--- src/rtl/oled_digit_column_streamer_if.sv ---
// Byte link between the frame sequencer and the SSD1306 I2C/SPI transmitter.
// One byte moves on a clock edge where tx_valid and tx_ready are both high.
interface oled_digit_column_streamer_if;
    logic [7:0] tx_data;
    logic       tx_is_cmd;
    logic       tx_valid;
    logic       tx_ready;

    modport master (
        output tx_data,
        output tx_is_cmd,
        output tx_valid,
        input  tx_ready
    );

    modport slave (
        input  tx_data,
        input  tx_is_cmd,
        input  tx_valid,
        output tx_ready
    );
endinterface

--- src/rtl/oled_digit_column_streamer.sv ---
// Streams one frame of large 7-segment digits to an SSD1306:
// addressing commands first, then page/digit/column pixel bytes.
module oled_digit_column_streamer #(
    parameter int NUM_DIGITS  = 6,
    parameter int DIGIT_WIDTH = 21,
    parameter int PAGES       = 4,
    parameter int COL_START   = 0,
    parameter int PAGE_START  = 0,
    parameter int SEG_W       = 8
) (
    input  logic                        clk,
    input  logic                        rst_n,
    input  logic                        start,
    input  logic [NUM_DIGITS*SEG_W-1:0] segments_in,
    output logic [SEG_W-1:0]            segments_out,
    output logic [4:0]                  index_x,
    output logic [1:0]                  index_y,
    input  logic [7:0]                  pixels_column_in,
    oled_digit_column_streamer_if.master tx,
    output logic                        busy,
    output logic                        frame_done
);
    localparam int DB = (NUM_DIGITS > 1) ? $clog2(NUM_DIGITS) : 1;
    localparam int COL_END  = COL_START + NUM_DIGITS * DIGIT_WIDTH - 1;
    localparam int PAGE_END = PAGE_START + PAGES - 1;

    typedef enum logic [1:0] {S_IDLE, S_CMD, S_DATA, S_DONE} state_t;

    state_t                      r_state, w_state_nxt;
    logic                        r_valid, w_valid_nxt;
    logic [7:0]                  r_data, w_data_nxt;
    logic                        r_cmd, w_cmd_nxt;
    logic [2:0]                  r_cmd_idx, w_cmd_idx_nxt;
    logic [4:0]                  r_col, w_col_nxt;
    logic [DB-1:0]               r_dig, w_dig_nxt;
    logic [1:0]                  r_page, w_page_nxt;
    logic                        r_last, w_last_nxt;
    logic [NUM_DIGITS*SEG_W-1:0] r_snap, w_snap_nxt;

    logic       w_xfer;
    logic       w_load_pix;
    logic       w_col_wrap;
    logic       w_dig_wrap;
    logic       w_at_end;
    logic [7:0] w_cmd_rom;

    assign w_xfer     = r_valid && tx.tx_ready;
    assign w_col_wrap = (r_col == 5'(DIGIT_WIDTH - 1));
    assign w_dig_wrap = (r_dig == DB'(NUM_DIGITS - 1));
    assign w_at_end   = w_col_wrap && w_dig_wrap &&
                        (r_page == 2'(PAGES - 1));

    always_comb begin
        case (r_cmd_idx)
            3'd0:    w_cmd_rom = 8'h21;
            3'd1:    w_cmd_rom = 8'(COL_START);
            3'd2:    w_cmd_rom = 8'(COL_END);
            3'd3:    w_cmd_rom = 8'h22;
            3'd4:    w_cmd_rom = 8'(PAGE_START);
            3'd5:    w_cmd_rom = 8'(PAGE_END);
            default: w_cmd_rom = 8'h00;
        endcase
    end

    always_comb begin
        w_state_nxt   = r_state;
        w_valid_nxt   = r_valid;
        w_data_nxt    = r_data;
        w_cmd_nxt     = r_cmd;
        w_cmd_idx_nxt = r_cmd_idx;
        w_col_nxt     = r_col;
        w_dig_nxt     = r_dig;
        w_page_nxt    = r_page;
        w_last_nxt    = r_last;
        w_snap_nxt    = r_snap;
        w_load_pix    = 1'b0;
        unique case (r_state)
            S_IDLE: begin
                if (start) begin
                    w_state_nxt   = S_CMD;
                    w_snap_nxt    = segments_in;
                    w_col_nxt     = '0;
                    w_dig_nxt     = '0;
                    w_page_nxt    = '0;
                    w_last_nxt    = 1'b0;
                    w_valid_nxt   = 1'b1;
                    w_cmd_nxt     = 1'b1;
                    w_data_nxt    = 8'h21;
                    w_cmd_idx_nxt = 3'd1;
                end
            end
            S_CMD: begin
                if (w_xfer) begin
                    if (r_cmd_idx == 3'd6) begin
                        w_state_nxt = S_DATA;
                        w_load_pix  = 1'b1;
                    end else begin
                        w_data_nxt    = w_cmd_rom;
                        w_cmd_idx_nxt = r_cmd_idx + 3'd1;
                    end
                end
            end
            S_DATA: begin
                if (w_xfer) begin
                    if (r_last) begin
                        w_state_nxt = S_DONE;
                        w_valid_nxt = 1'b0;
                    end else begin
                        w_load_pix = 1'b1;
                    end
                end
            end
            S_DONE: begin
                w_state_nxt = S_IDLE;
            end
            default: begin
                w_state_nxt = S_IDLE;
            end
        endcase
        // counters always point at the byte to be loaded next
        if (w_load_pix) begin
            w_data_nxt = pixels_column_in;
            w_cmd_nxt  = 1'b0;
            w_last_nxt = w_at_end;
            w_col_nxt  = w_col_wrap ? 5'd0 : r_col + 5'd1;
            if (w_col_wrap) begin
                w_dig_nxt = w_dig_wrap ? '0 : r_dig + DB'(1);
                if (w_dig_wrap) begin
                    w_page_nxt = (r_page == 2'(PAGES - 1)) ? 2'd0
                                                           : r_page + 2'd1;
                end
            end
        end
    end

    always_ff @(posedge clk or negedge rst_n) begin
        if (!rst_n) begin
            r_state   <= S_IDLE;
            r_valid   <= 1'b0;
            r_data    <= '0;
            r_cmd     <= 1'b0;
            r_cmd_idx <= '0;
            r_col     <= '0;
            r_dig     <= '0;
            r_page    <= '0;
            r_last    <= 1'b0;
            r_snap    <= '0;
        end else begin
            r_state   <= w_state_nxt;
            r_valid   <= w_valid_nxt;
            r_data    <= w_data_nxt;
            r_cmd     <= w_cmd_nxt;
            r_cmd_idx <= w_cmd_idx_nxt;
            r_col     <= w_col_nxt;
            r_dig     <= w_dig_nxt;
            r_page    <= w_page_nxt;
            r_last    <= w_last_nxt;
            r_snap    <= w_snap_nxt;
        end
    end

    assign tx.tx_data    = r_data;
    assign tx.tx_is_cmd  = r_cmd;
    assign tx.tx_valid   = r_valid;
    assign index_x       = r_col;
    assign index_y       = r_page;
    assign segments_out  = r_snap[r_dig*SEG_W +: SEG_W];
    assign busy          = (r_state == S_CMD) || (r_state == S_DATA);
    assign frame_done    = (r_state == S_DONE);
endmodule

--- src/flat_wrapper.sv ---
// flat-port wrapper written by rule: the top's interface ports become plain ports
module oled_digit_column_streamer_flat 
#(
    parameter int NUM_DIGITS  = 6,
    parameter int DIGIT_WIDTH = 21,
    parameter int PAGES       = 4,
    parameter int COL_START   = 0,
    parameter int PAGE_START  = 0,
    parameter int SEG_W       = 8
)
  (clk, rst_n, start, segments_in, segments_out, index_x, index_y, pixels_column_in, busy, frame_done, tx_tx_data, tx_tx_is_cmd, tx_tx_valid, tx_tx_ready);
  oled_digit_column_streamer_if tx_i ();
  input  logic clk;
  input  logic rst_n;
  input  logic start;
  input  logic [NUM_DIGITS*SEG_W-1:0] segments_in;
  output logic [SEG_W-1:0] segments_out;
  output logic [4:0] index_x;
  output logic [1:0] index_y;
  input  logic [7:0] pixels_column_in;
  output logic busy;
  output logic frame_done;
  output wire logic [$bits(tx_i.tx_data)-1:0] tx_tx_data;
  output wire logic [$bits(tx_i.tx_is_cmd)-1:0] tx_tx_is_cmd;
  output wire logic [$bits(tx_i.tx_valid)-1:0] tx_tx_valid;
  input wire logic [$bits(tx_i.tx_ready)-1:0] tx_tx_ready;
  assign tx_tx_data = tx_i.tx_data;
  assign tx_tx_is_cmd = tx_i.tx_is_cmd;
  assign tx_tx_valid = tx_i.tx_valid;
  assign tx_i.tx_ready = tx_tx_ready;
  oled_digit_column_streamer #(.NUM_DIGITS(NUM_DIGITS), .DIGIT_WIDTH(DIGIT_WIDTH), .PAGES(PAGES), .COL_START(COL_START), .PAGE_START(PAGE_START), .SEG_W(SEG_W)) u_core (.clk(clk), .rst_n(rst_n), .start(start), .segments_in(segments_in), .segments_out(segments_out), .index_x(index_x), .index_y(index_y), .pixels_column_in(pixels_column_in), .tx(tx_i), .busy(busy), .frame_done(frame_done));
endmodule
--- config.mk ---
export PLATFORM = ihp-sg13g2
export DESIGN_NAME = oled_digit_column_streamer_flat
export DESIGN_NICKNAME = d
export VERILOG_FILES = /design/src/rtl/oled_digit_column_streamer_if.sv /design/src/rtl/oled_digit_column_streamer.sv /design/src/flat_wrapper.sv
export SDC_FILE = /design/constraint.sdc
export NUM_CORES = 1
export LEC_CHECK = 0
export ABC_CLOCK_PERIOD_IN_PS = 1300
export BUFFER_PORTS_ARGS = -buffer_cell sg13g2_buf_2
export CAP_MARGIN = 20
export CORE_UTILIZATION = 55
export DETAILED_ROUTE_END_ITERATION = 6
export GPL_TIMING_DRIVEN = 0
export PLACE_DENSITY = 0.82
export SYNTH_ARGS = -nofsm -noshare
export SYNTH_HDL_FRONTEND = slang
export SYNTH_SLANG_ARGS = --single-unit
export TNS_END_PERCENT = 100
--- constraint.sdc ---
create_clock -name clk -period 1.3 [get_ports clk]
set_clock_uncertainty 0.05 [all_clocks]
set_input_delay 0.195 -clock clk [delete_from_list [all_inputs] [get_ports clk]]
set_output_delay 0.195 -clock clk [all_outputs]
set_load 0.005 [all_outputs]
--- ihp-sg13g2_excerpts/config.mk ---
# From ihp-sg13g2/config.mk (excerpt)
# The design's config.mk overrides what is set with ?=.
export DONT_USE_CELLS += \
sg13g2_lgcp_1 \
sg13g2_sighold \
sg13g2_slgcp_1 \
sg13g2_dfrbp_2
export CORE_MARGIN ?= 17.5
export PLACE_DENSITY ?= 0.65
export MIN_ROUTING_LAYER    ?= Metal2
export MAX_ROUTING_LAYER    ?= Metal5
--- ihp-sg13g2_excerpts/tech.lef ---
# From ihp-sg13g2/lef/sg13g2_tech.lef (excerpt)
LAYER Metal1
  TYPE ROUTING ;
  DIRECTION HORIZONTAL ;
  PITCH 0.42 ;
  WIDTH 0.16 ;
END Metal1
LAYER Metal2
  TYPE ROUTING ;
  DIRECTION VERTICAL ;
  PITCH 0.48 ;
  WIDTH 0.20 ;
END Metal2
LAYER Metal3
  TYPE ROUTING ;
  DIRECTION HORIZONTAL ;
  PITCH 0.42 ;
  WIDTH 0.20 ;
END Metal3
LAYER Metal4
  TYPE ROUTING ;
  DIRECTION VERTICAL ;
  PITCH 0.48 ;
  WIDTH 0.20 ;
END Metal4
LAYER Metal5
  TYPE ROUTING ;
  DIRECTION HORIZONTAL ;
  PITCH 0.42 ;
  WIDTH 0.20 ;
END Metal5
# From ihp-sg13g2/lef/sg13g2_stdcell.lef (excerpt)
SITE CoreSite
  CLASS CORE ;
  SIZE 0.48 BY 3.78 ;
END CoreSite
--- ihp-sg13g2_excerpts/setRC.tcl ---
# From ihp-sg13g2/setRC.tcl (excerpt)
# Resistance in kohm and capacitance in pF, per um of wire. Final timing uses extracted values instead.
set_layer_rc -layer Metal2 -resistance 2.53519E-03 -capacitance 1.69121E-04
set_layer_rc -layer Metal3 -resistance 1.54329E-03 -capacitance 1.82832E-04
set_layer_rc -layer Metal4 -resistance 6.31424E-04 -capacitance 1.66454E-04
set_layer_rc -layer Metal5 -resistance 6.84051E-04 -capacitance 8.57431E-05
set_wire_rc -signal -resistance 2.07259E-03 -capacitance 1.73072E-04
set_wire_rc -clock -resistance 2.48603E-03 -capacitance 1.44812E-04
--- ihp-sg13g2_excerpts/cells.lib ---
/* Parts of the Liberty data used for synthesis and timing (excerpt, values as in the source).
   Cells: for some kinds of gate, the type with the most instances after synthesis of the first run.
   It also covers part of the worst setup path after synthesis of the first run. Some of that path's
   arcs have their delay table, in full. Where several tables fit an arc's edges, the slowest sets
   its delay; tables that set no delay on this path are left out. Other cells, attributes and tables
   are omitted. */
/* ihp-sg13g2/lib/sg13g2_stdcell_typ_1p20V_25C.lib */
library (sg13g2_stdcell_typ_1p20V_25C) {
  delay_model : table_lookup;
  capacitive_load_unit (1,pf);
  leakage_power_unit : "1pW";
  time_unit : "1ns";
  voltage_unit : "1V";
  input_threshold_pct_fall : 50;
  input_threshold_pct_rise : 50;
  nom_temperature : 25;
  nom_voltage : 1.2;
  output_threshold_pct_fall : 50;
  output_threshold_pct_rise : 50;
  slew_lower_threshold_pct_fall : 20;
  slew_lower_threshold_pct_rise : 20;
  slew_upper_threshold_pct_fall : 80;
  slew_upper_threshold_pct_rise : 80;
  operating_conditions (sg13g2_stdcell_typ_1p20V_25C) {
    process : 1;
    temperature : 25;
    voltage : 1.2;
  }
  lu_table_template (TIMING_DELAY_7x7ds1) {
    variable_1 : input_net_transition;
    variable_2 : total_output_net_capacitance;
  }
  cell (sg13g2_dfrbpq_1) {
    area : 48.9888;
    cell_leakage_power : 510.516;
    pin (Q) {
      direction : "output";
      function : "IQ";
      timing () {
        related_pin : "CLK";
        timing_sense : non_unate;
        timing_type : rising_edge;
        cell_rise (TIMING_DELAY_7x7ds1) {
          index_1 ("0.0186, 0.0966, 0.174, 0.3294, 0.6408, 1.263, 2.5074");
          index_2 ("0.001, 0.0234, 0.039, 0.0648, 0.108, 0.18, 0.3");
          values ( \
            "0.156312, 0.221556, 0.264872, 0.336742, 0.456284, 0.655461, 0.98727", \
            "0.193883, 0.259702, 0.303134, 0.374646, 0.494267, 0.693571, 1.02603", \
            "0.219552, 0.28525, 0.328671, 0.400172, 0.519756, 0.718981, 1.05283", \
            "0.258003, 0.323679, 0.367198, 0.438686, 0.558207, 0.75734, 1.0894", \
            "0.313349, 0.378983, 0.422406, 0.494019, 0.613563, 0.812697, 1.14462", \
            "0.389671, 0.455303, 0.498808, 0.570266, 0.689911, 0.889149, 1.22102", \
            "0.492522, 0.55849, 0.601935, 0.673454, 0.793027, 0.992345, 1.32417" \
          );
        }
      }
    }
    pin (CLK) {
      direction : "input";
      capacitance : 0.00276968;
    }
    pin (D) {
      direction : "input";
      capacitance : 0.00141962;
    }
    pin (RESET_B) {
      direction : "input";
      capacitance : 0.00508666;
    }
    ff (IQ,IQN) {
      clear : "RESET_B'";
      clocked_on : "CLK";
      next_state : "D";
    }
  }
  cell (sg13g2_mux2_1) {
    area : 18.144;
    cell_leakage_power : 246.339;
    pin (X) {
      direction : "output";
      function : "(!S*A0)+(S*A1)";
      timing () {
        related_pin : "S";
        timing_sense : negative_unate;
        timing_type : combinational;
        when : "(A0 * !A1)";
        cell_fall (TIMING_DELAY_7x7ds1) {
          index_1 ("0.0186, 0.0966, 0.174, 0.3294, 0.6408, 1.263, 2.5074");
          index_2 ("0.001, 0.0234, 0.039, 0.0648, 0.108, 0.18, 0.3");
          values ( \
            "0.138607, 0.204684, 0.240811, 0.299048, 0.395457, 0.555442, 0.821987", \
            "0.171992, 0.237997, 0.274246, 0.332492, 0.428918, 0.58914, 0.855724", \
            "0.193266, 0.259153, 0.295551, 0.353757, 0.450214, 0.610351, 0.876965", \
            "0.223782, 0.289763, 0.326061, 0.384371, 0.480781, 0.640974, 0.90745", \
            "0.268417, 0.334422, 0.370815, 0.429111, 0.525507, 0.685743, 0.952196", \
            "0.330238, 0.396961, 0.433315, 0.491585, 0.588106, 0.748273, 1.01484", \
            "0.412935, 0.481315, 0.517845, 0.576458, 0.672935, 0.833431, 1.0999" \
          );
        }
      }
    }
    pin (A0) {
      direction : "input";
      capacitance : 0.00278055;
    }
    pin (A1) {
      direction : "input";
      capacitance : 0.00288461;
    }
    pin (S) {
      direction : "input";
      capacitance : 0.00505031;
    }
  }
  cell (sg13g2_nand2_1) {
    area : 7.2576;
    cell_leakage_power : 81.2456;
    pin (Y) {
      direction : "output";
      function : "!(A*B)";
    }
    pin (A) {
      direction : "input";
      capacitance : 0.00288593;
    }
    pin (B) {
      direction : "input";
      capacitance : 0.00297812;
    }
  }
  cell (sg13g2_nor4_2) {
    area : 21.7728;
    pin (Y) {
      direction : "output";
      function : "!(A+B+C+D)";
      timing () {
        related_pin : "C";
        timing_sense : negative_unate;
        timing_type : combinational;
        cell_rise (TIMING_DELAY_7x7ds1) {
          index_1 ("0.0186, 0.0966, 0.174, 0.3294, 0.6408, 1.263, 2.5074");
          index_2 ("0.001, 0.0468, 0.078, 0.1296, 0.216, 0.36, 0.6");
          values ( \
            "0.0914896, 0.366506, 0.550948, 0.855455, 1.36546, 2.2153, 3.6316", \
            "0.115165, 0.392629, 0.577629, 0.883228, 1.39341, 2.24354, 3.6603", \
            "0.13108, 0.416917, 0.602156, 0.908036, 1.41844, 2.26848, 3.6865", \
            "0.153907, 0.466131, 0.653109, 0.959166, 1.47017, 2.32141, 3.73868", \
            "0.184139, 0.555214, 0.753106, 1.06475, 1.57717, 2.42881, 3.84633", \
            "0.230443, 0.693614, 0.92144, 1.25852, 1.78741, 2.64101, 4.05772", \
            "0.308915, 0.898428, 1.17894, 1.57503, 2.16212, 3.05847, 4.48963" \
          );
        }
      }
    }
    pin (A) {
      direction : "input";
      capacitance : 0.00575888;
    }
    pin (B) {
      direction : "input";
      capacitance : 0.00571716;
    }
    pin (C) {
      direction : "input";
      capacitance : 0.00567206;
    }
    pin (D) {
      direction : "input";
      capacitance : 0.00553397;
    }
  }
  cell (sg13g2_o21ai_1) {
    area : 9.072;
    cell_leakage_power : 126.64;
    pin (Y) {
      direction : "output";
      function : "!((A1+A2)*B1)";
    }
    pin (A1) {
      direction : "input";
      capacitance : 0.00337155;
    }
    pin (A2) {
      direction : "input";
      capacitance : 0.0033406;
    }
    pin (B1) {
      direction : "input";
      capacitance : 0.00320963;
    }
  }
}
# Yosys cells after proc, flatten, opt, wreduce, memory -nomap -nowiden
# Cells that the tools add are included.
[classes]
n_addsub = 4
n_mux = 45
eq_ne = 19
n_reduce_logical = 17
shift = 1
[op_table]
columns = ["operator", "count"]
rows = [
  ["$shiftx 48x7->8", 1],
  ["$mux 8", 4],
  ["$pmux 7 s4", 1],
  ["$mux 3", 8],
  ["$mux 2", 11],
  ["$mux 5", 4],
  ["$pmux 8 s2", 1],
  ["$mux 1", 12],
  ["$reduce_and 4->1", 3],
  ["$eq 3x3->1 const B", 3],
  ["$ne 2x1->1 const B", 4],
  ["$pmux 2 s4", 1],
  ["$reduce_bool 2->1", 4],
  ["$add 3x1->3 const B", 2],
  ["$eq 2x2->1 const B", 3],
  ["$eq 3x2->1 const B", 2],
  ["$ne 3x2->1 const B", 2],
  ["$pmux 3 s2", 1],
  ["$add 5x1->5 const B", 1],
  ["$eq 5x5->1 const B", 1],
  ["$reduce_and 5->1", 1],
  ["$ne 2x2->1 const B", 2],
  ["$pmux 1 s2", 2],
  ["$reduce_and 2->1", 2],
  ["other kinds (8)", 10],
]
[totals]
word_cells = 96
output_inout_bits = 27
ff_bits = 74
inputBits = 60

# Logic depth before layout (Yosys ltp)
# Gate-level depths: netlist of the first run.
[depth]
depth_word = 6
ltp_mapped = 8
depth_no_buf = 5

# Least setup slack after synthesis of the first run
# Ideal clock, no wire load.
[synth_timing]
path_type = "reg-to-reg"
startpoint = "register u_core.r_cmd_idx[1]"
endpoint = "register u_core.r_page[1] (netlist: u_core.index_y[1])"
synth_period_minus_slack_ns = 1.153
required_time_ns = 1.128
setup_ns = 0.122
arrival_ns = 0.981
stages_incl_launch_ff = 7
path_buffers = 1
slack_ns = 0.147
cell_sequence = "dfrbpq_1 -> buf_16 -> nand3b_1 -> nor3_2 -> nor2_2 -> nor4_2 -> mux2_1"
[synth_between]
elab_chain_len = 5
[synth_lines]
columns = ["element", "line_no", "rtl"]
rows = [
  ["start: declaration", "oled_digit_column_streamer.sv:33", "logic [2:0] r_cmd_idx, w_cmd_idx_nxt;"],
  ["start signal: assignment", "oled_digit_column_streamer.sv:153", "r_cmd_idx <= w_cmd_idx_nxt;"],
  ["$eq 3x3->1", "oled_digit_column_streamer.sv:94", "if (r_cmd_idx == 3'd6) begin"],
  ["$mux 1", "oled_digit_column_streamer.sv:94", ""],
  ["$mux 1", "oled_digit_column_streamer.sv:93", "if (w_xfer) begin"],
  ["$pmux 1 s2", "oled_digit_column_streamer.sv:77", "unique case (r_state)"],
  ["$mux 2", "oled_digit_column_streamer.sv:121", "if (w_load_pix) begin"],
  ["named net u_core.w_page_nxt[1]", "oled_digit_column_streamer.sv:36", "logic [1:0] r_page, w_page_nxt;"],
  ["end signal: assignment", "oled_digit_column_streamer.sv:156", "r_page <= w_page_nxt;"],
  ["end: declaration", "oled_digit_column_streamer.sv:36", ""],
]
# The timed path passes the listed nets, and every way through them passes these cells.
# A chain may end at the register's enable or synchronous reset.

# Worst setup path in the final report of the first run
[layout_timing]
startpoint = "register u_core.r_dig[0]"
endpoint = "output segments_out[7]"
[layout_between]
elab_chain_len = 1
[layout_lines]
columns = ["element", "line_no", "rtl"]
rows = [
  ["start: declaration", "oled_digit_column_streamer.sv:35", "logic [DB-1:0] r_dig, w_dig_nxt;"],
  ["start signal: assignment", "oled_digit_column_streamer.sv:155", "r_dig <= w_dig_nxt;"],
  ["$shiftx 48x7->8", "oled_digit_column_streamer.sv:167", "assign segments_out = r_snap[r_dig*SEG_W +: SEG_W];"],
  ["end: declaration", "flat_wrapper.sv:17", "output logic [SEG_W-1:0] segments_out;"],
]
# Every way passes these cells.

# Cells and area after synthesis of the first run, for the excerpt's cell types
[synth_cells_by_type]
columns = ["cell_type", "count", "total_area_um2"]
rows = [
  ["dfrbpq_1", 74, 3625.2],
  ["mux2_1", 51, 925.3],
  ["o21ai_1", 24, 217.7],
  ["nand2_1", 20, 145.2],
  ["nor4_2", 1, 21.8],
  ["other types (28)", 138, 1645.4],
  ["all cells", 308, 6580.6],
]

# Slew, load and delay along the worst setup path after synthesis of the first run
# Ideal clock, no wire load.
[synth_path_start]
path_type = "reg-to-reg"
launch_clock_arrival_ns = 0.0000
[synth_arcs]
columns = ["cell_type", "arc", "edge_in_out", "input_slew_ns", "load_pF", "cell_delay_ns"]
rows = [
  ["dfrbpq_1", "CLK to Q", "rise to rise", 0.0000, 0.0173, 0.1948],
  ["buf_16", "A to X", "rise to rise", 0.0798, 0.0266, 0.0907],
  ["nand3b_1", "C to Y", "rise to fall", 0.0235, 0.0112, 0.1239],
  ["nor3_2", "B to Y", "fall to rise", 0.1180, 0.0117, 0.1428],
  ["nor2_2", "A to Y", "rise to fall", 0.1180, 0.0227, 0.0983],
  ["nor4_2", "C to Y", "fall to rise", 0.0662, 0.0080, 0.1479],
  ["mux2_1", "S to X", "rise to fall", 0.1316, 0.0014, 0.1829],
]
[synth_path_end]
arrival_ns = 0.9813
required_time_ns = 1.1283
slack_ns = 0.1470

==> qor.csv, run 1 <==
metric,value,unit
status,finished with violations,
violations,"fanout limit, setup timing",
clk_root_buffer_cell,buf_4,
grt_pass1_wl,22.21,mm
via_per_inst,6.124,
synth-xor-area-share,0.6617,%
reg2reg_from,u_core.r_cmd_idx[1],
worstHoldPathCells,3,
worst_slack,-0.1355,ns
diodes,0,
io_buffers,86,
cts.reportedPaths.clkPinSlew,0.03,ns
ant_nets,0,
finalPower,8.653,mW
power_density,928.5,nW/µm²
dieArea,20850,µm²
relSlewSlack,90.29,%
antenna_found_initial,0,
insertion_delay,0.33,ns
grt_usage,9.539,%
place_congestion,0.4995,
reg2reg_depth,6,
final_nets,572,
synth-simple-area-share,12.71,%
start_kind,register,
grt_pass1_vias,3110,
synth_compound_area_share,7.358,%
netlist_instances,308,
r2r-end,u_core.index_y[1],
hpwl,9.941,mm
placementRows,28,
initial_core_util,57.06,%
syn2layout_area_growth,41.60,%
firstDrtPassIters,4,
ff2ff_setup_slack,0.04,ns
synthMuxAreaShare,18.69,%
fanout_violations,1,
end_kind,primary output,
htree_levels,4,
post_drt_wl_per_cell,29.94,µm
cellLeakagePower,239.4,nW
period_share,110.4,%
wl_metal2,8.927,mm
wl_metal4,490,µm
worstPathRequired,1.05,ns
fmax,696.6,MHz
min_to,u_core.tx.tx_data[7],
setup_tns,-0.8456,ns
worstMarginPinSlew,0.2434,ns
cap_viol_max_count,0,
yosys.cell_types.count,33,
cts_buffers,17,
synth-seq-cells,74,
synth_comb_area_leader,multiplexers,
crit_fanout,8,
hold_class,in -> reg,
drtIter0Drc,215,
ioPinCount,87,
synth_area,6581,µm²
clock_sinks,74,
setup_violations,8,
ys_seq_area_share,55.09,%
syn_nets,368,
grt_start_max_net_pins,17,
critPathKind,reg -> out,
slew_viol_final,0,
die_w,144.4,µm
vias,3160,
ir_drop,10.33,mV
finalCriticalPeriod,1.435,ns
worstHoldStart,pixels_column_in[7],
overflow,0,
drive_above_1_share,31.01,%
core_area,11530,µm²
worstPathArrival,1.19,ns
avgSynthCellArea,21.37,µm²
n_tap_cell,0,
yosys_warnings,1,
max-clock-path-buffers,2,
cts_tree,done,
die_h,144.4,µm
drc,0,
totalWireLength,15.45,mm
hold_viol,0,
rsz0062_at_grt,yes,
wl_metal3,5.990,mm
## stage by stage
step	hold WS, ns	utilization, %	worst slack, ns	cell area (µm²)	instances
6_report	0.01777	80.81	-0.1355	9319	516
5_1_grt	0.007011	80.81	-0.1888	9319	516
4_1_cts	0.0005196	76.98	-0.1067	8878	490
3_5_place_dp	0.2289	65.78	-0.3211	7586	425
3_3_place_gp	0.2269	63.83	-0.09219	7361	394
2_1_floorplan	0.2227	-	0.1470	6581	308
## layout by cell type (no fill, tap or decap), types with 6 or more instances in the layout
cell type / instances
mux4_1: 8
buf_8: 27
and2_1: 9
nor2_1: 8
buf_1: 31
nand3_1: 10
a21oi_1: 13
nand2_1: 18
buf_16: 6
dfrbpq_1: 69
a22oi_1: 6
mux2_1: 51
buf_2: 100
o21ai_1: 24
dlygate4sd3_1: 51
nand2b_1: 12
inv_1: 20
## Yosys cell counts
library cell / number / area share [%]
nand3_1: 10 / 1.4
nor3_1: 3 / 0.41
nor4_2: 1 / 0.33
and3_1: 1 / 0.19
mux4_1: 8 / 4.6
nor4_1: 3 / 0.50
inv_1: 15 / 1.2
a221oi_1: 1 / 0.22
a21oi_1: 15 / 2.1
nand2b_2: 3 / 0.66
and2_1: 9 / 1.2
o21ai_1: 24 / 3.3
dfrbpq_1: 74 / 55
buf_8: 4 / 1.4
nor2b_1: 6 / 0.83
nand2b_1: 13 / 1.8
buf_2: 8 / 1.1
or2_1: 2 / 0.28
a22oi_1: 6 / 0.99
nand3b_1: 1 / 0.19
nor3_2: 2 / 0.50
xor2_1: 1 / 0.22
nor2_2: 2 / 0.33
nand2_2: 1 / 0.17
or3_1: 2 / 0.39
a21o_1: 4 / 0.77
xnor2_1: 2 / 0.44
nor2_1: 9 / 0.99
nand2_1: 20 / 2.2
mux2_1: 51 / 14
buf_1: 3 / 0.33
buf_16: 2 / 1.4
nand4_1: 2 / 0.33
## repair_timing
action                                 CTS  global route
hold buffers                            34            17
setup endpoints to repair               65            61
setup buffers                            8            11
endpoints found under the hold margin   34            17
pin swaps                                6             8
gates resized for setup                 45            19
## report_power, final
group / switching, mW / internal, mW
Sequential: 0.384 / 4.40
Combinational: 0.905 / 1.39
Clock: 0.634 / 0.940
Total: 1.92 / 6.73
## sequential cells by signal, indices dropped and copies added, names as in the netlist, 2 cells and up
| name | flops |
|---|---|
| u_core.r_state | 2 |
| u_core.r_dig | 3 |
| u_core.tx.tx_data | 8 |
| u_core.index_y | 2 |
| u_core.r_snap | 48 |
| u_core.r_cmd_idx | 3 |
| u_core.index_x | 5 |
## cells by family (layout without fill, tap and decap cells)
family / Yosys count / count (layout)
AND/OR/NAND/NOR: 90 / 90
flip-flops: 74 / 74
multiplexers: 59 / 59
AO/OA/AOI/OAI: 50 / 50
buffers and inverters: 32 / 240
XOR/XNOR: 3 / 3
## metal layers
| layer | vias up | GRT usage [%] | share of wire, % |
|---|---|---|---|
| Metal2 | 1503 | 26.21 | 58 |
| Metal5 | - | 0 | 0.27 |
| Metal3 | 83 | 13.44 | 39 |
| Metal1 | 1569 | - | - |
| Metal4 | 5 | 0.1534 | 3.2 |
## how the worst max path moves through the flow
stage / from / endpoint / slack [ns]
3_3_place_gp: rst_n / u_core.tx.tx_data[4] / -0.09
3_5_place_dp: u_core.r_cmd_idx[2] / u_core.index_x[2] / -0.32
4_1_cts: u_core.r_dig[0] / segments_out[4] / -0.11
5_1_grt: u_core.r_dig[0] / segments_out[1] / -0.19
6_report: u_core.r_dig[0] / segments_out[7] / -0.14
2_1_floorplan: u_core.r_cmd_idx[1] / u_core.index_y[1] / 0.15
## cell type report
type	instances	area (µm²)
clock inverters	6	32.66
flip-flops and latches	74	3634
plain buffers	15	301.2
clock buffers	17	391.9
repair buffers	187	2239
multi-input cells	202	2636
fillers	383	2214
inverters	15	83.46
## critical path, stage by stage, from the launching register on
cell,delay (ns)
dfrbpq_2,0.20
buf_8,0.08
buf_16,0.08
buf_16,0.07
buf_16,0.06
and2_1,0.08
a21oi_1,0.04
o21ai_1,0.13
buf_2,0.11
No activity file was read; power rests on OpenSTA's default activity.
==> inputs of run 2 (changes only) <==
--- a/config.mk
+++ b/config.mk
@@ -8,11 +8,11 @@
 export ABC_CLOCK_PERIOD_IN_PS = 1300
 export BUFFER_PORTS_ARGS = -buffer_cell sg13g2_buf_2
 export CAP_MARGIN = 20
-export CORE_UTILIZATION = 55
+export CORE_UTILIZATION = 50
 export DETAILED_ROUTE_END_ITERATION = 6
 export GPL_TIMING_DRIVEN = 0
-export PLACE_DENSITY = 0.82
+export PLACE_DENSITY = 0.76
 export SYNTH_ARGS = -nofsm -noshare
 export SYNTH_HDL_FRONTEND = slang
 export SYNTH_SLANG_ARGS = --single-unit
-export TNS_END_PERCENT = 100
+export TNS_END_PERCENT = 50
==> run 2 against run 1 <==
  * The run still ends with fanout limit, setup timing unresolved
  * Core utilization fell by 6.3 points
  * Final area barely moved
  * Total power rose by 0.48%
  * Final cell count rose by 0.39%
  * Count of clock-buffer cells in the layout did not move
  * Worst setup slack got worse by 0.012 ns
  * Non-clock buffer count rose by 2
  * Critical path depth did not move
  * First-iteration DRC count fell by 18%
  * Clock power barely moved
  * Sequential share of layout area barely moved
  * Via count fell by 3.5%
  * Largest cell class unchanged
==> qor.csv, run 2 (synthesized netlist as in run 1, its figures left out) <==
metric,value,unit,change
finalCriticalPeriod,1.448,ns,was 1.435 ns
grt_usage,9.037,%,was 9.539%
crit_fanout,8,,unchanged
drtIter0Drc,176,,was 215
period_share,111.4,%,was 110.4%
slew_viol_final,0,,unchanged
worstPathArrival,1.20,ns,was 1.19 ns
power_density,932.0,nW/µm²,was 928.5 nW/µm²
cap_viol_max_count,0,,unchanged
ioPinCount,87,,unchanged
post_drt_wl_per_cell,28.58,µm,was 29.94 µm
critPathSlowestCell,dfrbpq_2,,unchanged
worstMarginPinSlew,0.2555,ns,was 0.2434 ns
final_cell_mix,"buf_2, dfrbpq_1, dlygate4sd3_1, mux2_1, buf_1",,"was buf_2, dfrbpq_1, mux2_1, dlygate4sd3_1, buf_1"
layout_commonest_cell,buf_2,,unchanged
setup_violations,12,,was 8
insertion_delay,0.34,ns,was 0.33 ns
hold_class,in -> reg,,unchanged
syn2layout_area_growth,41.74,%,was 41.60%
antenna_found_initial,0,,unchanged
die_w,149.7,µm,was 144.4 µm
rsz0062_at_grt,yes,,unchanged
initial_core_util,52.55,%,was 57.06%
clock_sinks,74,,unchanged
placementRows,29,,was 28
cts_tree,done,,unchanged
cellLeakagePower,299.1,nW,was 239.4 nW
slowest_delay,0.20,ns,about the same
die_h,149.7,µm,was 144.4 µm
clk_root_buffer_cell,buf_4,,unchanged
placed_area,7579,µm²,was 7586 µm²
violations,"fanout limit, setup timing",,unchanged
n_tap_cell,0,,unchanged
ir_drop,13.37,mV,was 10.33 mV
relSlewSlack,89.81,%,was 90.29%
fanout_violations,1,,unchanged
vias,3050,,was 3160
start_kind,register,,unchanged
drive_above_1_share,31.08,%,was 31.01%
finalPower,8.694,mW,was 8.653 mW
r2r-end,u_core.index_x[4],,was u_core.index_y[1]
grt_pass1_vias,3327,,was 3110
worst_slack,-0.1477,ns,was -0.1355 ns
path_cells,"buf_8, buf_16, buf_16, buf_16, and2_1, a21oi_2, o21ai_1, buf_2",,"was buf_8, buf_16, buf_16, buf_16, and2_1, a21oi_1, o21ai_1, buf_2"
ff2ff_setup_slack,-0.06,ns,was 0.04 ns
ant_nets,0,,unchanged
reg2reg_from,u_core.r_cmd_idx[0],,was u_core.r_cmd_idx[1]
worstHoldStart,segments_in[0],,was pixels_column_in[7]
post-route-util,74.49,%,was 80.81%
core_area,12520,µm²,was 11530 µm²
diodes,0,,unchanged
final_nets,574,,was 572
cpMostUsedCell,buf_16,,unchanged
htree_levels,4,,unchanged
largest_reg_flops,48,,unchanged
io_buffers,86,,unchanged
fmax,690.7,MHz,was 696.6 MHz
setup_tns,-0.9795,ns,was -0.8456 ns
drc,0,,unchanged
worstHoldPathCells,2,,was 3
totalWireLength,14.81,mm,was 15.45 mm
dieArea,22420,µm²,was 20850 µm²
hpwl,10.31,mm,was 9.941 mm
cts_buffers,17,,unchanged
critPathKind,reg -> out,,unchanged
reg2reg_depth,9,,was 6
overflow,0,,unchanged
top_register,u_core.r_snap,,unchanged
grt_start_max_net_pins,17,,unchanged
status,finished with violations,,unchanged
end_kind,primary output,,unchanged
hold_viol,0,,unchanged
stdcell_area,9328,µm²,was 9319 µm²
fillCellCount,479,,was 383
min_to,u_core.r_snap[0],,was u_core.tx.tx_data[7]
worstPathRequired,1.05,ns,about the same
crit_path_start,u_core.r_dig[0],,unchanged
place_congestion,0.5026,,was 0.4995
via_per_inst,5.888,,was 6.124
grt_pass1_wl,22.33,mm,was 22.21 mm
cts.reportedPaths.clkPinSlew,0.04,ns,was 0.03 ns
max-clock-path-buffers,2,,unchanged
firstDrtPassIters,4,,unchanged
[run 2: cell count changes in the layout (fill, tap and decap cells not counted), sizes merged]
| cell | delta |
|---|---|
| dlygate4sd3 | +1 |
| buf | +1 |
[run 2: metrics by stage]
step	std cells	worst slack (ns)	hold WS [ns]
after floorplan	308	0.1470	0.2227
after global placement	394	-0.08606	0.2255
after detailed placement	424	-0.3414	0.2251
after CTS	506	-0.1386	0.0002727
after global routing	518	-0.2180	0.002752
final	518	-0.1477	0.01479
[run 2: layout make-up]
| cell class | count | area [µm²] | share of cell area [%] |
|---|---|---|---|
| multi-input combinational | 202 | 2640 | 28.30 |
| clock inverter | 6 | 32.66 | 0.3501 |
| sequential | 74 | 3636 | 38.98 |
| clock buffer | 17 | 391.9 | 4.202 |
| timing repair buffer | 189 | 2259 | 24.22 |
| inverter | 15 | 83.46 | 0.8948 |
| buffer | 15 | 284.9 | 3.054 |
[run 2: report_power, final]
group	switching [mW]	internal [mW]	total [mW]
combinational	0.911	1.44	2.36
sequential	0.376	4.40	4.78
clock	0.618	0.941	1.56
total	1.90	6.79	8.69
[run 2: worst max-delay path, delay by kind of cell (launching register included)]
family                 cells  cell delay [ns]
DFF                        1             0.20
buffers and inverters      5             0.40
AOI/OAI and AO/OA          2             0.16
and+or+nand+nor            1             0.09
[run 2: metal layers]
metal / part of all wire, % / GRT usage (%) / up-vias / routed length (µm)
Metal1: - / - / 1573 / -
Metal2: 57 / 23.29 / 1409 / 8416
Metal3: 40 / 13.53 / 68 / 5990
Metal4: 2.7 / 0.4728 / 0 / 399
Metal5: 0 / 0 / - / 0
[run 2: worst max path at each step]
stage	to	slack, ns	cells past startpoint
after floorplan	u_core.index_y[1]	0.15	6
final	segments_out[5]	-0.15	8
after detailed placement	u_core.index_x[2]	-0.34	10
after global routing	segments_out[5]	-0.22	8
after global placement	u_core.tx.tx_data[4]	-0.09	1
after CTS	segments_out[4]	-0.14	8
[run 2: what timing repair did]
item / CTS / global route
resized for setup: 49 / 20
hold buffers: 47 / 5
hold endpoints to repair: 47 / 5
pin swaps: 10 / 14
setup endpoints to repair: 65 / 61
setup buffers: 12 / 12
==> inputs of run 3 (changes only) <==
--- a/config.mk
+++ b/config.mk
@@ -8,10 +8,9 @@
 export ABC_CLOCK_PERIOD_IN_PS = 1300
 export BUFFER_PORTS_ARGS = -buffer_cell sg13g2_buf_2
 export CAP_MARGIN = 20
-export CORE_UTILIZATION = 50
+export CORE_UTILIZATION = 40
 export DETAILED_ROUTE_END_ITERATION = 6
 export GPL_TIMING_DRIVEN = 0
-export PLACE_DENSITY = 0.76
 export SYNTH_ARGS = -nofsm -noshare
 export SYNTH_HDL_FRONTEND = slang
 export SYNTH_SLANG_ARGS = --single-unit
==> run 3 against run 2 <==
  * The run still ends with fanout limit, setup timing unresolved
  * Non-clock buffer count fell by 1
  * Final cell count is 0.19% lower
  * Die area rose by 19%
  * Via count shrank 4.0%
  * Combinational power fell by 3%
  * Worst setup slack improved by 0.015 ns
  * Sequential share of layout area down 0.25 points
  * Critical path type unchanged
  * Critical endpoint is now segments_out[0]
==> qor.csv, run 3 (synthesized netlist as in run 1, its figures left out) <==
metric,value,unit,change
status,finished with violations,,unchanged
violations,"fanout limit, setup timing",,unchanged
overflow,0,,unchanged
fmax,698.2,MHz,was 690.7 MHz
n_tap_cell,0,,unchanged
io_buffers,86,,unchanged
totalWireLength,14.49,mm,was 14.81 mm
clk_root_buffer_cell,buf_4,,unchanged
grt_pass1_wl,21.88,mm,was 22.33 mm
rsz0062_at_grt,yes,,unchanged
ir_drop,17.53,mV,was 13.37 mV
combPwrFrac,26.5,%,was 27.1%
worstMarginPinSlew,0.2803,ns,was 0.2555 ns
htree_levels,4,,unchanged
cts_buffers,17,,unchanged
syn2layout_area_growth,42.57,%,was 41.74%
worstPathRequired,1.05,ns,about the same
seqPwrFrac,55.4,%,was 55.0%
pre_cts_ws,-0.3783,ns,was -0.3414 ns
final_cell_mix,"buf_2, dfrbpq_1, dlygate4sd3_1, mux2_1, buf_1",,unchanged
placementRows,33,,was 29
relSlewSlack,88.82,%,was 89.81%
vias,2929,,was 3050
clkPwrFrac,18.1,%,was 17.9%
power_density,914.7,nW/µm²,was 932.0 nW/µm²
post-route-util,58.91,%,was 74.49%
drtIter0Drc,144,,was 176
period_share,110.2,%,was 111.4%
top_register,u_core.r_snap,,unchanged
fanout_violations,1,,unchanged
crit_path_start,u_core.r_dig[0],,unchanged
finalCriticalPeriod,1.432,ns,was 1.448 ns
setup_violations,8,,was 12
dieArea,26660,µm²,was 22420 µm²
stdcell_area,9382,µm²,was 9328 µm²
final_nets,573,,was 574
multiInputGateArea,2636,µm²,was 2640 µm²
largest_reg_flops,48,,unchanged
regArea,3634,µm²,was 3636 µm²
critPathKind,reg -> out,,unchanged
slew_viol_final,0,,unchanged
firstDrtPassIters,4,,unchanged
ff2ff_setup_slack,0.01,ns,was -0.06 ns
drc,0,,unchanged
antenna_found_initial,0,,unchanged
core_area,15930,µm²,was 12520 µm²
die_h,163.3,µm,was 149.7 µm
diodes,0,,unchanged
crit_fanout,6,,was 8
cellInternalPower,6.758,mW,was 6.789 mW
insertion_delay,0.33,ns,was 0.34 ns
placed_area,7579,µm²,unchanged
end_kind,primary output,,unchanged
initial_core_util,41.32,%,was 52.55%
hold_viol,0,,unchanged
cellLeakagePower,504.2,nW,was 299.1 nW
worstPathArrival,1.19,ns,was 1.20 ns
ant_nets,0,,unchanged
post_drt_wl_per_cell,28.02,µm,was 28.58 µm
max-clock-path-buffers,2,,unchanged
cts_tree,done,,unchanged
grt_usage,7.445,%,was 9.037%
fillCellCount,761,,was 479
worst_slack,-0.1323,ns,was -0.1477 ns
hpwl,10.38,mm,was 10.31 mm
die_w,163.3,µm,was 149.7 µm
ioPinCount,87,,unchanged
worstHoldStart,segments_in[44],,was segments_in[0]
grt_pass1_vias,3201,,was 3327
layout_commonest_cell,buf_2,,unchanged
place_congestion,0.5371,,was 0.5026
grt_start_max_net_pins,17,,unchanged
reg2reg_from,u_core.r_cmd_idx[0],,unchanged
drive_above_1_share,30.95,%,was 31.08%
finalPower,8.582,mW,was 8.694 mW
cts.reportedPaths.clkPinSlew,0.03,ns,was 0.04 ns
switchingPower,1.823,mW,was 1.905 mW
hold_class,in -> reg,,unchanged
p_sw_share,21.25,%,was 21.91%
start_kind,register,,unchanged
via_per_inst,5.665,,was 5.888
clock_sinks,74,,unchanged
cap_viol_max_count,0,,unchanged
## run 3: cell types whose count changed in the layout (fill, tap and decap cells not counted), sizes merged
cell         previous run  this run
buf                   169       167
dlygate4sd3            52        53
## run 3: cell type report
| type | instances | area share, % |
|---|---|---|
| Buffer | 14 | 2.727 |
| Multi-Input combinational cell | 202 | 28.10 |
| Timing Repair Buffer | 189 | 24.99 |
| Clock inverter | 6 | 0.3481 |
| Inverter | 15 | 0.9283 |
| Sequential cell | 74 | 38.74 |
| Clock buffer | 17 | 4.177 |
## run 3: worst paths after layout
| kind | end | cells after the start |
|---|---|---|
| setup reg to reg | u_core.r_dig[1] | 7 |
| hold reg to reg | u_core.tx.tx_data[1] | 2 |
| setup / recovery | segments_out[0] | 7 |
| min in group asynchronous | u_core.r_snap[47] | 2 |
| max in group asynchronous | u_core.r_snap[14] | 5 |
| hold / removal | u_core.r_snap[44] | 2 |
## run 3: layer usage
metal / global-route usage (%) / routed length (µm)
Metal2: 18.46 / 7850
Metal3: 11.94 / 6504
Metal4: 0.08618 / 132
Metal5: 0 / 0
## run 3: timing repair
item	CTS	global route
setup buffers	12	8
endpoints found under the setup margin	65	59
pin swaps	9	9
hold buffers	48	5
resized for setup	51	18
endpoints found under the hold margin	48	5
## run 3: stage by stage
stage / cells / TNS, ns / hold slack (ns)
floorplan: 308 / 0 / 0.2227
global placement: 394 / -8.239 / 0.2255
detailed placement: 424 / -17.67 / 0.2302
CTS: 506 / -0.9803 / 0.001551
global route: 517 / -1.564 / 0.0001136
finish: 517 / -0.8577 / 0.01709
## run 3: critical path, cell delays in order (launching register included)
cell	delay, ns
dfrbpq_2	0.19
buf_8	0.08
buf_16	0.08
buf_16	0.07
mux4_1	0.19
nand2b_1	0.06
o21ai_1	0.06
buf_2	0.12
## run 3: power groups by stage
stage | Clock, mW | Combinational [mW] | Sequential, mW
2_1_floorplan | 0 | 1.45 | 4.66
3_3_place_gp | 0 | 1.95 | 4.75
3_5_place_dp | 0 | 2.07 | 4.76
4_1_cts | 1.59 | 2.26 | 4.74
5_1_grt | 1.68 | 2.48 | 4.84
6_report | 1.55 | 2.28 | 4.76
